==> config.mk <==
export PLATFORM = ihp-sg13g2
export DESIGN_NAME = uart_tx_fifo
export DESIGN_NICKNAME = d
export VERILOG_FILES = /design/src/rtl/uart_tx_fifo.sv
export SDC_FILE = /design/constraint.sdc
export NUM_CORES = 1
export LEC_CHECK = 0
export ABC_AREA = 1
export BUFFER_PORTS_ARGS = -buffer_cell sg13g2_buf_1
export CORE_ASPECT_RATIO = 0.7
export CORE_MARGIN = 20
export CORE_UTILIZATION = 35
export DETAILED_ROUTE_END_ITERATION = 16
export PLACE_DENSITY = 0.62
export SLEW_MARGIN = 20
export SYNTH_ARGS = -nofsm -noshare
export SYNTH_HDL_FRONTEND = slang
export SYNTH_SLANG_ARGS = --single-unit
==> constraint.sdc <==
create_clock -name clk -period 2.6 [get_ports clk]
set_input_delay 0.39 -clock clk [delete_from_list [all_inputs] [get_ports clk]]
set_output_delay 0.39 -clock clk [all_outputs]
set_load 0.01 [all_outputs]
==> src/rtl/uart_tx_fifo.sv <==
// -----------------------------------------------------------------------------
// uart_tx_fifo
//
// Byte FIFO plus transmit sequencer sitting between the command parser's
// response output and uart_tx. The parser may burst several reply bytes in
// consecutive cycles. This block buffers them and hands them to uart_tx one at
// a time. It also reports fill level and a sticky overflow flag back to the
// parser.
//
// Optional build macro: TX_FIFO_STATS_EN
//   When defined, the block adds o_tx_count (bytes completed, wrapping) and
//   o_drop_count (writes dropped, saturating). When not defined, those ports
//   and counters do not exist.
//
// Handshake semantics (both sides):
//   Parser -> FIFO : i_wr_dv is a one-cycle strobe that qualifies i_wr_byte.
//                    There is no ready. The parser is expected to watch
//                    o_full. A write that arrives while full, with no pop in
//                    the same cycle, is dropped and sets o_overflow.
//   FIFO -> uart_tx: o_tx_dv is a one-cycle start strobe. It is only issued
//                    from IDLE with i_tx_active low. o_tx_byte is loaded on
//                    the pop and stays stable until the next pop, so it covers
//                    the whole o_tx_dv .. i_tx_done window. i_tx_done is
//                    honoured only in WAIT_DONE and is ignored everywhere else.
// -----------------------------------------------------------------------------
module uart_tx_fifo #(
    parameter int DEPTH  = 16,
    parameter int ADDR_W = 4
) (
    input  logic              clk,
    input  logic              rst,
    input  logic              i_wr_dv,
    input  logic [7:0]        i_wr_byte,
    output logic              o_full,
    output logic              o_empty,
    output logic [ADDR_W:0]   o_count,
    output logic              o_overflow,
    output logic              o_tx_dv,
    output logic [7:0]        o_tx_byte,
`ifdef TX_FIFO_STATS_EN
    output logic [15:0]       o_tx_count,
    output logic [7:0]        o_drop_count,
`endif
    input  logic              i_tx_active,
    input  logic              i_tx_done
);

    // Occupancy value that means "full", sized to the counter.
    localparam logic [ADDR_W:0] FULL_LEVEL = (ADDR_W + 1)'(DEPTH);

    typedef enum logic [1:0] {
        ST_IDLE      = 2'd0,
        ST_SEND      = 2'd1,
        ST_WAIT_DONE = 2'd2,
        ST_GAP       = 2'd3
    } state_t;

    // Storage and bookkeeping registers
    logic [7:0]        r_mem [DEPTH];
    logic [ADDR_W-1:0] r_wr_ptr;
    logic [ADDR_W-1:0] r_rd_ptr;
    logic [ADDR_W:0]   r_count;
    logic              r_overflow;
    logic [7:0]        r_tx_byte;
    state_t            r_state;

    // Combinational control
    state_t            w_next_state;
    logic              w_pop;
    logic              w_tx_dv;
    logic              w_full;
    logic              w_empty;
    logic              w_wr_accept;
    logic              w_wr_drop;
    logic              w_done_accept;

    // Level flags come straight from the registered counter, so there is no
    // path from i_wr_dv to o_full / o_empty / o_count.
    assign w_full  = (r_count == FULL_LEVEL);
    assign w_empty = (r_count == '0);

    // A write into a full FIFO still fits if the sequencer pops in the same
    // cycle. The slot being read is the one the write pointer points at, so
    // the new byte lands at the tail exactly where it belongs.
    assign w_wr_accept   = i_wr_dv && (!w_full || w_pop);
    assign w_wr_drop     = i_wr_dv && w_full && !w_pop;
    assign w_done_accept = (r_state == ST_WAIT_DONE) && i_tx_done;

    // Next-state and strobe decode for the transmit sequencer
    always_comb begin
        w_next_state = r_state;
        w_pop        = 1'b0;
        w_tx_dv      = 1'b0;
        case (r_state)
            ST_IDLE: begin
                if (!w_empty && !i_tx_active) begin
                    w_pop        = 1'b1;
                    w_next_state = ST_SEND;
                end
            end
            ST_SEND: begin
                w_tx_dv      = 1'b1;
                w_next_state = ST_WAIT_DONE;
            end
            ST_WAIT_DONE: begin
                if (i_tx_done) begin
                    w_next_state = ST_GAP;
                end
            end
            ST_GAP: begin
                // One dead cycle lets uart_tx leave its cleanup state before
                // the next start strobe.
                w_next_state = ST_IDLE;
            end
            default: begin
                w_next_state = ST_IDLE;
            end
        endcase
    end

    // Sequencer state register; reset abandons any transfer in flight
    always_ff @(posedge clk) begin
        if (rst) begin
            r_state <= ST_IDLE;
        end else begin
            r_state <= w_next_state;
        end
    end

    // Byte storage; contents need no reset because the counter qualifies them
    always_ff @(posedge clk) begin
        if (w_wr_accept) begin
            r_mem[r_wr_ptr] <= i_wr_byte;
        end
    end

    // Write pointer advances on every accepted write and wraps naturally
    always_ff @(posedge clk) begin
        if (rst) begin
            r_wr_ptr <= '0;
        end else if (w_wr_accept) begin
            r_wr_ptr <= r_wr_ptr + 1'b1;
        end
    end

    // Read pointer advances on every pop and wraps naturally
    always_ff @(posedge clk) begin
        if (rst) begin
            r_rd_ptr <= '0;
        end else if (w_pop) begin
            r_rd_ptr <= r_rd_ptr + 1'b1;
        end
    end

    // Occupancy counter; a simultaneous write and pop leaves it unchanged
    always_ff @(posedge clk) begin
        if (rst) begin
            r_count <= '0;
        end else begin
            case ({w_wr_accept, w_pop})
                2'b10:   r_count <= r_count + 1'b1;
                2'b01:   r_count <= r_count - 1'b1;
                default: r_count <= r_count;
            endcase
        end
    end

    // Sticky overflow; only reset clears it
    always_ff @(posedge clk) begin
        if (rst) begin
            r_overflow <= 1'b0;
        end else if (w_wr_drop) begin
            r_overflow <= 1'b1;
        end
    end

    // Output byte register; loads only on a pop so it is stable for uart_tx
    always_ff @(posedge clk) begin
        if (rst) begin
            r_tx_byte <= 8'h00;
        end else if (w_pop) begin
            r_tx_byte <= r_mem[r_rd_ptr];
        end
    end

`ifdef TX_FIFO_STATS_EN
    logic [15:0] r_tx_count;
    logic [7:0]  r_drop_count;

    // Completed-byte counter; wraps from 16'hFFFF to 0
    always_ff @(posedge clk) begin
        if (rst) begin
            r_tx_count <= '0;
        end else if (w_done_accept) begin
            r_tx_count <= r_tx_count + 1'b1;
        end
    end

    // Dropped-write counter; saturates at 8'hFF
    always_ff @(posedge clk) begin
        if (rst) begin
            r_drop_count <= '0;
        end else if (w_wr_drop && (r_drop_count != 8'hFF)) begin
            r_drop_count <= r_drop_count + 1'b1;
        end
    end

    assign o_tx_count   = r_tx_count;
    assign o_drop_count = r_drop_count;
`else
    // Without the statistics counters the completion qualifier has no user.
    logic w_unused_done;
    assign w_unused_done = w_done_accept;
`endif

    assign o_full     = w_full;
    assign o_empty    = w_empty;
    assign o_count    = r_count;
    assign o_overflow = r_overflow;
    assign o_tx_dv    = w_tx_dv;
    assign o_tx_byte  = r_tx_byte;

endmodule

==> summary.txt, run 1 <==
CTS Hold Bufs: 0
Remaining Overflow, GRT: 0
Layout Cells excl Fill: 1,040
max-fanout violation count: 1
outcome: complete, but fails checks
Ports: 30
H-tree depth: 5
placed inst area: 14,300 um^2
Row Count: 41
vias in the first global route: 6,112
CP peak stage delay: 0.38 ns
largest net degree at the start of global routing: 17
Port Buffers: 29
peak supply drop: 0.00558 V
Starting Density: 36.3%
switching fraction of total power: 21.5%
Post-CTS Resized: 0
placed cell count: 983
Flop pwr share: 50.6%
DRT iter0 DRCs: 166
GRT Overall Usage: 6.59%
die area: 53,900 um^2
actual transition at the worst max-transition pin: 0.444 ns
Core Box Area: 35,400 um^2
Final Hold Viols: 0
buffer and inverter count on the worst path: 3
# diodes: 0
number of distinct library cells after synthesis: 25
first-pass GRT wire length: 40,900 um
worst skew pair latency: 0.37 ns
fin worst setup slack: 0.681 ns
# Taps: 0
Worst-path clk slew: 0.02 ns
RSZ-0062 raised after global routing: no
r2r setup slk: 0.68 ns
Setup crit start kind: register
worst hold path class: input pin to register
Switching Power: 1580 uW
Die Wd: 269 um
Post-DP HPWL: 19,900 um
Comb power frac: 13.4%
#FFs+latches synth: 152
yosys warns: 1
Vert. Die Dim: 200 um
wire length on Metal2: 12,600 um
most common cell after layout, fill and taps aside: o21ai_1
DRC: 0
Min Hold Slack: 0.213 ns
Setup Viol. Count Final: 0
post-synth top area share: 58.0%
max_slew headroom: 82.3%
post-DR vias/cell: 5.67
fillers: 2,136
Clock Skew: 0.00988 ns
CP Data Arrival Time: 2.16 ns
fin crit share: 73.8%
Fmax: 521 MHz
PwrDens: 465 nW/um^2
cells after synthesis: 774
Syn Std Cell Area: 12,800 um^2
CTS Buf Count: 49
Max-cap violations: 0
Clock Sinks: 152
most frequent cells in the layout: o21ai_1 (185), dfrbpq_1 (152), tiehi (152)
final instance area: 15,800 um^2
hold_sp: i_tx_done
GPL Wtd Cong: 0.471
Vias: 5,892
Area contributors post-synth: dfrbpq_1 (58%), o21ai_1 (13%), nand2_1 (8.5%), a221oi_1 (2.8%), a21oi_1 (2.6%)
Slew Limit Fails: 0
routed wl Metal3: 13,500 um
Post-CTS Setup Inserts: 0
nets: 1,047
CP dominant cell by count: buf_1
Critical Path, Cell by Cell: inv_1 > nor2_1 > buf_1 > buf_1 > a221oi_1 > o21ai_1 > nand3_1 > and2_1 > a21oi_1
Reg area: 7450 um^2
CTS Root Cell: buf_8
violated checks: fanout limit
P_int: 5770 uW
Tmin final: 1.92 ns
power share of the clock group: 35.9%
footprint of the multi-input gates: 4720 um^2
initial antenna violation count: 0
highest metal used: Metal4
TritonCTS clock tree: done
post-route ant nets: 0
Metal4 routed WL: 610 um
first-pass detailed-route iteration total: 4
area grow syn2layout: 23.0%
mean post-synth cell area: 16.6 um^2
Crit path max-delay family: simple AND/OR/NAND/NOR gates
share of cells above drive strength 1: 6.83%
slowest stage cell on the critical path: nor2_1
Crit Path Category: register to register
Worst setup EP type: register
CP Max Fanout: 8
Setup crit start: r_rd_ptr[1]$_SDFFE_PP0P_
launch point of the worst reg-to-reg path: r_rd_ptr[1]$_SDFFE_PP0P_
WP data required: 2.84 ns
DP Worst Slack: 0.722 ns
Seq/Total Area, Yosys: 58.0%
leakage: 1.30 uW
routed wire length: 26,600 um
Routed WL per cell: 25.6 um
total negative slack: 0 ns
cell taking the most area after synthesis: dfrbpq_1
CTS Buffer Depth: 3
==> power by group through the flow <==
| stage | clock [uW] | sequential (uW) | combinational, uW |
|---|---|---|---|
| global placement | 0 | 3750 | 970 |
| detailed placement | 0 | 3750 | 984 |
| global route | 2770 | 3750 | 1120 |
| CTS | 2660 | 3720 | 992 |
| finish | 2640 | 3720 | 989 |
| floorplan | 0 | 3730 | 650 |
==> registers in the layout, summed over array words and instances, names as in the netlist <==
signal / cells
r_state: 2
o_overflow: 1
r_rd_ptr: 4
r_wr_ptr: 4
r_mem: 128
o_count: 5
o_tx_byte: 8
==> routing by layer <==
layer	GRT usage [%]	vias to the layer above
Metal1	-	3142
Metal2	14.2	2652
Metal3	12.2	98
Metal4	0.180	0
Metal5	0	-
==> layout make-up <==
type / count / share of cell area (%)
clock buffer: 49 / 9.52
clock inverter: 8 / 0.276
inverter: 37 / 1.27
multi-input combinational: 533 / 29.8
sequential: 152 / 47.1
tie: 152 / 6.98
timing repair buffer: 109 / 5.01
==> metrics by stage <==
step	util [%]	total power, uW
after detailed placement	40.3	4730
final	44.6	7350
after global placement	40.3	4720
after floorplan	-	4380
after CTS	44.6	7380
after global routing	44.6	7640
==> worst reg2reg max path: cells and delay by family, from the launching register on <==
| family | cells | stage delay, ns |
|---|---|---|
| DFF | 1 | 0.20 |
| and+or+nand+nor | 3 | 0.67 |
| buffers and inverters | 3 | 0.64 |
| AOI/OAI and AO/OA | 3 | 0.29 |
==> worst paths after layout <==
| kind | to | depth (start not counted) |
|---|---|---|
| worst min-delay path | r_state[0]$_SDFFE_PP0P_ | 3 |
| worst min register to register | r_rd_ptr[2]$_SDFFE_PP0P_ | 1 |
| worst max-delay path | o_tx_byte[6]$_SDFFE_PP0P_ | 9 |
| worst max register to register | o_tx_byte[6]$_SDFFE_PP0P_ | 9 |
==> synthesized netlist by cell type <==
cell / n
o21ai_1: 185
dfrbpq_1: 152
nand2_1: 151
a21oi_1: 37
inv_1: 37
nor2_1: 37
buf_1: 35
a221oi_1: 25
nand3_1: 24
nand2_2: 19
nand2b_1: 17
buf_4: 14
nor3_1: 10
nor2b_1: 8
a22oi_1: 6
and2_1: 3
nor2_2: 3
a21o_1: 2
buf_2: 2
xnor2_1: 2
and3_1: 1
mux2_1: 1
nand4_1: 1
nor4_1: 1
tiehi: 1
==> cells by family after synthesis <==
| logic type | after synthesis | synth area share [%] |
|---|---|---|
| other | 1 | 0.0565 |
| and+or+nand+nor | 275 | 17.1 |
| muxes | 1 | 0.141 |
| DFF | 152 | 58.0 |
| AOI/OAI and AO/OA | 255 | 19.2 |
| xor gates and xnor gates | 2 | 0.226 |
| buffers and inverters | 88 | 5.27 |
Power figures use the tool's default switching activity.
==> run 2, diff against run 1 <==
--- a/config.mk
+++ b/config.mk
@@ -11,7 +11,7 @@
 export CORE_MARGIN = 20
 export CORE_UTILIZATION = 35
 export DETAILED_ROUTE_END_ITERATION = 16
-export PLACE_DENSITY = 0.62
+export PLACE_DENSITY = 0.64
 export SLEW_MARGIN = 20
 export SYNTH_ARGS = -nofsm -noshare
 export SYNTH_HDL_FRONTEND = slang
==> constraint.sdc (replaced) <==
create_clock -name clk -period 1.6 [get_ports clk]
set_input_delay 0.24 -clock clk [delete_from_list [all_inputs] [get_ports clk]]
set_output_delay 0.24 -clock clk [all_outputs]
set_load 0.01 [all_outputs]
==> run 2 against run 1 <==
The flow still finishes with violations (fanout limit). Clock-buffer cell count did not move. Cell area up 3.3%. Hold slack lost 0.10 ns. Maximum frequency increased by 32%. Critical endpoint is now r_mem[15][3]$_DFFE_PP_. Largest cell class unchanged. Largest power group unchanged.
==> summary.txt, run 2 (same netlist as run 1, synthesis figures left out) <==
Reg area: 7460 um^2 (+0.15%)
post-layout util: 46.1% (+1.5 points)
Max-cap violations: 0 (unchanged)
Setup Viol. Count Final: 0 (unchanged)
Pwr Total: 12,100 uW (+65%)
CTS Buf Count: 49 (unchanged)
outcome: complete, but fails checks
fin crit share: 91.0% (+17 points)
worst skew pair latency: 0.39 ns (+0.02 ns)
switching fraction of total power: 21.7% (+0.25 points)
most frequent cells in the layout: o21ai_1 (185), tiehi (152), nand2_1 (151)
share of cells above drive strength 1: 10.5% (+3.7 points)
vias in the first global route: 6,186 (+1.2%)
routed wire length: 27,400 um (+2.8%)
H-tree depth: 5 (unchanged)
max-fanout violation count: 1 (unchanged)
Vert. Die Dim: 200 um (unchanged)
footprint of the multi-input gates: 4730 um^2 (+0.31%)
fillers: 2,128 (-0.37%)
Comb power frac: 14.1% (+0.7 points)
slowest stage cell on the critical path: dfrbpq_2
Flop pwr share: 50.3% (-0.3 points)
r2r setup slk: 0.14 ns (-0.54 ns)
CP dominant cell by count: nand2_2
Crit path max-delay family: simple AND/OR/NAND/NOR gates
worst hold path class: input pin to register
CTS Root Cell: buf_8
CP Data Arrival Time: 1.71 ns (-0.45 ns)
first-pass detailed-route iteration total: 4 (unchanged)
Ports: 30 (unchanged)
# diodes: 0 (unchanged)
Clock Skew: 0.0350 ns (+0.0251 ns)
Remaining Overflow, GRT: 0 (unchanged)
initial antenna violation count: 0 (unchanged)
Die Wd: 269 um (unchanged)
placed inst area: 14,400 um^2 (+1.3%)
Final Hold Viols: 0 (unchanged)
P_int: 9460 uW (+64%)
buffer and inverter count on the worst path: 2 (-1)
Clock Sinks: 152 (unchanged)
largest net degree at the start of global routing: 17 (unchanged)
PwrDens: 741 nW/um^2 (+59%)
Crit Path Category: register to register
WP data required: 1.85 ns (-0.99 ns)
Port Buffers: 29 (unchanged)
area grow syn2layout: 27.1%
first-pass GRT wire length: 41,400 um (+1.0%)
RSZ-0062 raised after global routing: yes
Post-DP HPWL: 20,500 um (+2.6%)
GPL Wtd Cong: 0.475 (+0.89%)
Starting Density: 36.3% (unchanged)
actual transition at the worst max-transition pin: 0.373 ns (-0.0716 ns)
die area: 53,900 um^2 (unchanged)
DRT iter0 DRCs: 214 (+29%)
Top reg by flops: r_mem
Core Box Area: 35,400 um^2 (unchanged)
Fmax: 687 MHz (+32%)
GRT Overall Usage: 6.77% (+0.18 points)
Setup crit start kind: register
number of flip-flops in the largest register: 128 (unchanged)
final instance area: 16,300 um^2 (+3.3%)
CP Max Fanout: 6 (-2)
max_slew headroom: 85.1% (+2.9 points)
DRC: 0 (unchanged)
Worst-path clk slew: 0.03 ns (about the same)
total negative slack: 0 ns (unchanged)
Switching Power: 2630 uW (+66%)
Critical Path, Cell by Cell: nor2_2 > nand3_1 > nand3_1 > nand2_2 > nand2_2 > nor2_2 > nand2_2 > nor2_2 > buf_1 > nand2_2 > buf_1 > o21ai_1
leakage: 1.27 uW (-2.3%)
most common cell after layout, fill and taps aside: o21ai_1
violated checks: fanout limit
power share of the clock group: 35.7% (-0.2 points)
Worst setup EP type: register
nets: 1,091 (+4.2%)
Tmin final: 1.46 ns (-0.463 ns)
TritonCTS clock tree: done
post-route ant nets: 0 (unchanged)
# Taps: 0 (unchanged)
peak supply drop: 0.0230 V (+310%)
CTS Buffer Depth: 3 (unchanged)
Routed WL per cell: 25.2 um (-1.4%)
post-DR vias/cell: 5.58 (-1.4%)
CP peak stage delay: 0.22 ns (-0.16 ns)
Slew Limit Fails: 0 (unchanged)
Row Count: 41 (unchanged)
Vias: 6,053 (+2.7%)
## run 2: changes by cell type in the layout (fill, tap and decap cells not counted), moves of 6 or more
cell and change:
buf_4 +7, buf_2 +22, buf_1 +8, dfrbpq_1 -6
dfrbpq_2 +6
## run 2: stage by stage
step	hold slack (ns)	instances	worst slack, ns
finish	0.108	1084	0.144
global route	0.0442	1084	-0.0198
CTS	0.0213	1054	0.0489
detailed placement	0.280	997	0.0939
global placement	0.277	997	0.115
floorplan	0.266	925	0.292
## run 2: path summary, 6_finish.rpt
path                            from  depth (start not counted)                 endpoint
max reg2reg  o_count[0]$_SDFFE_PP0P_                         12   r_mem[15][3]$_DFFE_PP_
min                          i_wr_dv                          3  o_overflow$_SDFFE_PP0P_
max          o_count[0]$_SDFFE_PP0P_                         12   r_mem[15][3]$_DFFE_PP_
min reg2reg    r_mem[1][2]$_DFFE_PP_                          2    r_mem[1][2]$_DFFE_PP_
## run 2: final cells by class
class / instances / area share [%]
flip-flops and latches: 152 / 45.7
multi-input cells: 533 / 29.0
clock buffers: 49 / 9.21
repair buffers: 153 / 7.92
tie cells: 152 / 6.75
inverters: 37 / 1.23
clock inverters: 8 / 0.267
## run 2: timing repair
action,in CTS,in global routing
setup buffers,0,27
hold buffers,0,3
hold endpoints to repair,0,2
resized for setup,0,28
endpoints found under the setup margin,0,99
## run 2: layer usage
metal | global-route usage (%) | routed length [um] | up-vias
Metal1 | - | - | 3229
Metal2 | 14.5 | 12800 | 2751
Metal3 | 12.8 | 14200 | 73
Metal4 | 0 | 419 | 0
Metal5 | 0 | 0 | -
## run 2: power by group through the flow
stage / clock network (uW) / logic, uW / registers [uW]
global route: 4540 / 1910 / 6110
detailed placement: 0 / 1640 / 6100
finish: 4320 / 1700 / 6080
global placement: 0 / 1620 / 6100
CTS: 4350 / 1650 / 6060
floorplan: 0 / 1060 / 6060
## run 2: worst min-delay path: stages
cell     delay (ns)
buf_1          0.11
nand3_1        0.06
a21oi_1        0.05
==> run 3, diff against run 2 <==
--- a/config.mk
+++ b/config.mk
@@ -10,6 +10,7 @@
 export CORE_ASPECT_RATIO = 0.7
 export CORE_MARGIN = 20
 export CORE_UTILIZATION = 35
+export CTS_BUF_LIST = sg13g2_buf_8
 export DETAILED_ROUTE_END_ITERATION = 16
 export PLACE_DENSITY = 0.64
 export SLEW_MARGIN = 20
==> run 3 against run 2 <==
The flow still finishes with violations (fanout limit). Cell area down 3.0%. Non-clock buffer count down 7. Utilization fell by 1.4 points. Hold slack gained 0.017 ns. Clock-buffer cell count stayed put. Routed wire length fell by 0.84%. Register-to-register slack is essentially flat. Total power decreased by 7.5%. Sequential power barely moved. Via count down 0.68%. Cell count fell by 0.65%. Largest power group unchanged.
==> summary.txt, run 3 (same netlist as run 1, synthesis figures left out) <==
outcome: complete, but fails checks
violated checks: fanout limit
Setup Viol. Count Final: 0 (unchanged)
vias in the first global route: 6,203 (+0.27%)
power share of the clock group: 30.9% (-4.8 points)
Tmin final: 1.45 ns (-0.00329 ns)
Port Buffers: 29 (unchanged)
leakage: 1.29 uW (+0.94%)
Worst setup EP type: register
DP Worst Slack: 0.0939 ns (unchanged)
Starting Density: 36.3% (unchanged)
P_int: 8710 uW (-8.0%)
GRT Overall Usage: 6.70% (-0.075 points)
switching fraction of total power: 22.2% (+0.46 points)
max-fanout violation count: 1 (unchanged)
CTS Hold Bufs: 0 (unchanged)
total negative slack: 0 ns (unchanged)
Vert. Die Dim: 200 um (unchanged)
Slew Limit Fails: 0 (unchanged)
# diodes: 0 (unchanged)
fin worst setup slack: 0.148 ns (+0.00329 ns)
peak supply drop: 0.00558 V (-76%)
placed cell count: 997 (unchanged)
Clock Skew: 0.00945 ns (-0.0255 ns)
DRT iter0 DRCs: 231 (+7.9%)
Remaining Overflow, GRT: 0 (unchanged)
largest net degree at the start of global routing: 17 (unchanged)
first-pass detailed-route iteration total: 4 (unchanged)
RSZ-0062 raised after global routing: no
CP Max Fanout: 8 (+2)
share of cells above drive strength 1: 9.94% (-0.58 points)
die area: 53,900 um^2 (unchanged)
Routed WL per cell: 25.2 um (-0.20%)
fillers: 2,179 (+2.4%)
Max-cap violations: 0 (unchanged)
Min Hold Slack: 0.125 ns (+0.0171 ns)
DRC: 0 (unchanged)
GPL Wtd Cong: 0.475 (unchanged)
Die Wd: 269 um (unchanged)
routed wire length: 27,100 um (-0.84%)
Post-DP HPWL: 20,500 um (unchanged)
WP data required: 1.77 ns (-0.08 ns)
Worst-path clk slew: 0.02 ns (about the same)
TritonCTS clock tree: done
PwrDens: 706 nW/um^2 (-4.6%)
actual transition at the worst max-transition pin: 0.417 ns (+0.0444 ns)
CTS Buf Count: 49 (unchanged)
number of flip-flops in the largest register: 128 (unchanged)
post-DR vias/cell: 5.58 (about the same)
area grow syn2layout: 23.4%
Comb power frac: 14.9% (+0.8 points)
CP Data Arrival Time: 1.62 ns (-0.09 ns)
worst skew pair latency: 0.31 ns (-0.08 ns)
Switching Power: 2490 uW (-5.5%)
CTS Root Cell: buf_8
Fmax: 689 MHz (+0.23%)
Row Count: 41 (unchanged)
Ports: 30 (unchanged)
first-pass GRT wire length: 41,100 um (-0.56%)
most common cell after layout, fill and taps aside: o21ai_1
worst hold path class: input pin to register
CTS Buffer Depth: 3 (unchanged)
Top reg by flops: r_mem
most frequent cells in the layout: o21ai_1 (185), tiehi (152), nand2_1 (151)
post-route ant nets: 0 (unchanged)
Layout Cells excl Fill: 1,077 (-0.65%)
nets: 1,084 (-0.64%)
initial antenna violation count: 0 (unchanged)
Flop pwr share: 54.2% (+3.9 points)
Final Hold Viols: 0 (unchanged)
Pwr Total: 11,200 uW (-7.5%)
H-tree depth: 5 (unchanged)
fin crit share: 90.8% (-0.21 points)
# Taps: 0 (unchanged)
Core Box Area: 35,400 um^2 (unchanged)
max_slew headroom: 83.4% (-1.8 points)
Setup crit start kind: register
Clock Sinks: 152 (unchanged)
Vias: 6,012 (-0.68%)
Crit Path Category: register to register
==> run 3: path summary, 6_finish.rpt <==
path | from | end | slack [ns] | cells after the start
worst max-delay path | o_count[0]$_SDFFE_PP0P_ | r_mem[5][6]$_DFFE_PP_ | 0.15 | 10
worst min register to register | r_mem[7][1]$_DFFE_PP_ | r_mem[7][1]$_DFFE_PP_ | 0.29 | 2
worst max register to register | o_count[0]$_SDFFE_PP0P_ | r_mem[5][6]$_DFFE_PP_ | 0.15 | 10
worst min-delay path | i_tx_done | r_state[0]$_SDFFE_PP0P_ | 0.13 | 3
==> run 3: metal layers <==
metal,wire length [um],GRT usage [%],vias up
Metal4,719,0.0246,2
Metal3,14000,12.8,82
Metal1,-,-,3209
Metal2,12300,14.1,2719
Metal5,26,0,-
==> run 3: critical path, cell delays in order, from the launching register on <==
cell	delay [ns]
dfrbpq_2	0.21
nor2_1	0.06
nand3_1	0.08
nand3_1	0.13
nand2_2	0.07
nand2_2	0.10
nor3_1	0.10
buf_1	0.16
nand2_2	0.13
buf_2	0.17
o21ai_1	0.10
==> run 3: through the flow <==
step	area (um^2)	util, %
6_report	15800	44.8
5_1_grt	15800	44.8
4_1_cts	15600	44.2
3_5_place_dp	14400	40.8
3_3_place_gp	14400	40.8
2_1_floorplan	13900	-
==> run 3: repair_timing <==
action / CTS / global route
endpoints found under the setup margin: 0 / 88
setup buffers: 0 / 23
gates resized for setup: 0 / 15
==> run 3: cell type report <==
cell class	instances	area, um^2	share of cell area, %
clock buffer	49	1160	7.29
multi-input combinational	533	4720	29.8
tie	152	1100	6.96
clock inverter	8	43.5	0.275
inverter	37	201	1.27
timing repair buffer	146	1170	7.41
sequential	152	7450	47.0
==> run 3: power by group through the flow <==
stage / clock, uW / combinational (uW) / sequential (uW)
2_1_floorplan: 0 / 1060 / 6060
3_3_place_gp: 0 / 1620 / 6100
3_5_place_dp: 0 / 1640 / 6100
4_1_cts: 3490 / 1650 / 6060
5_1_grt: 3670 / 1880 / 6110
6_report: 3460 / 1660 / 6070
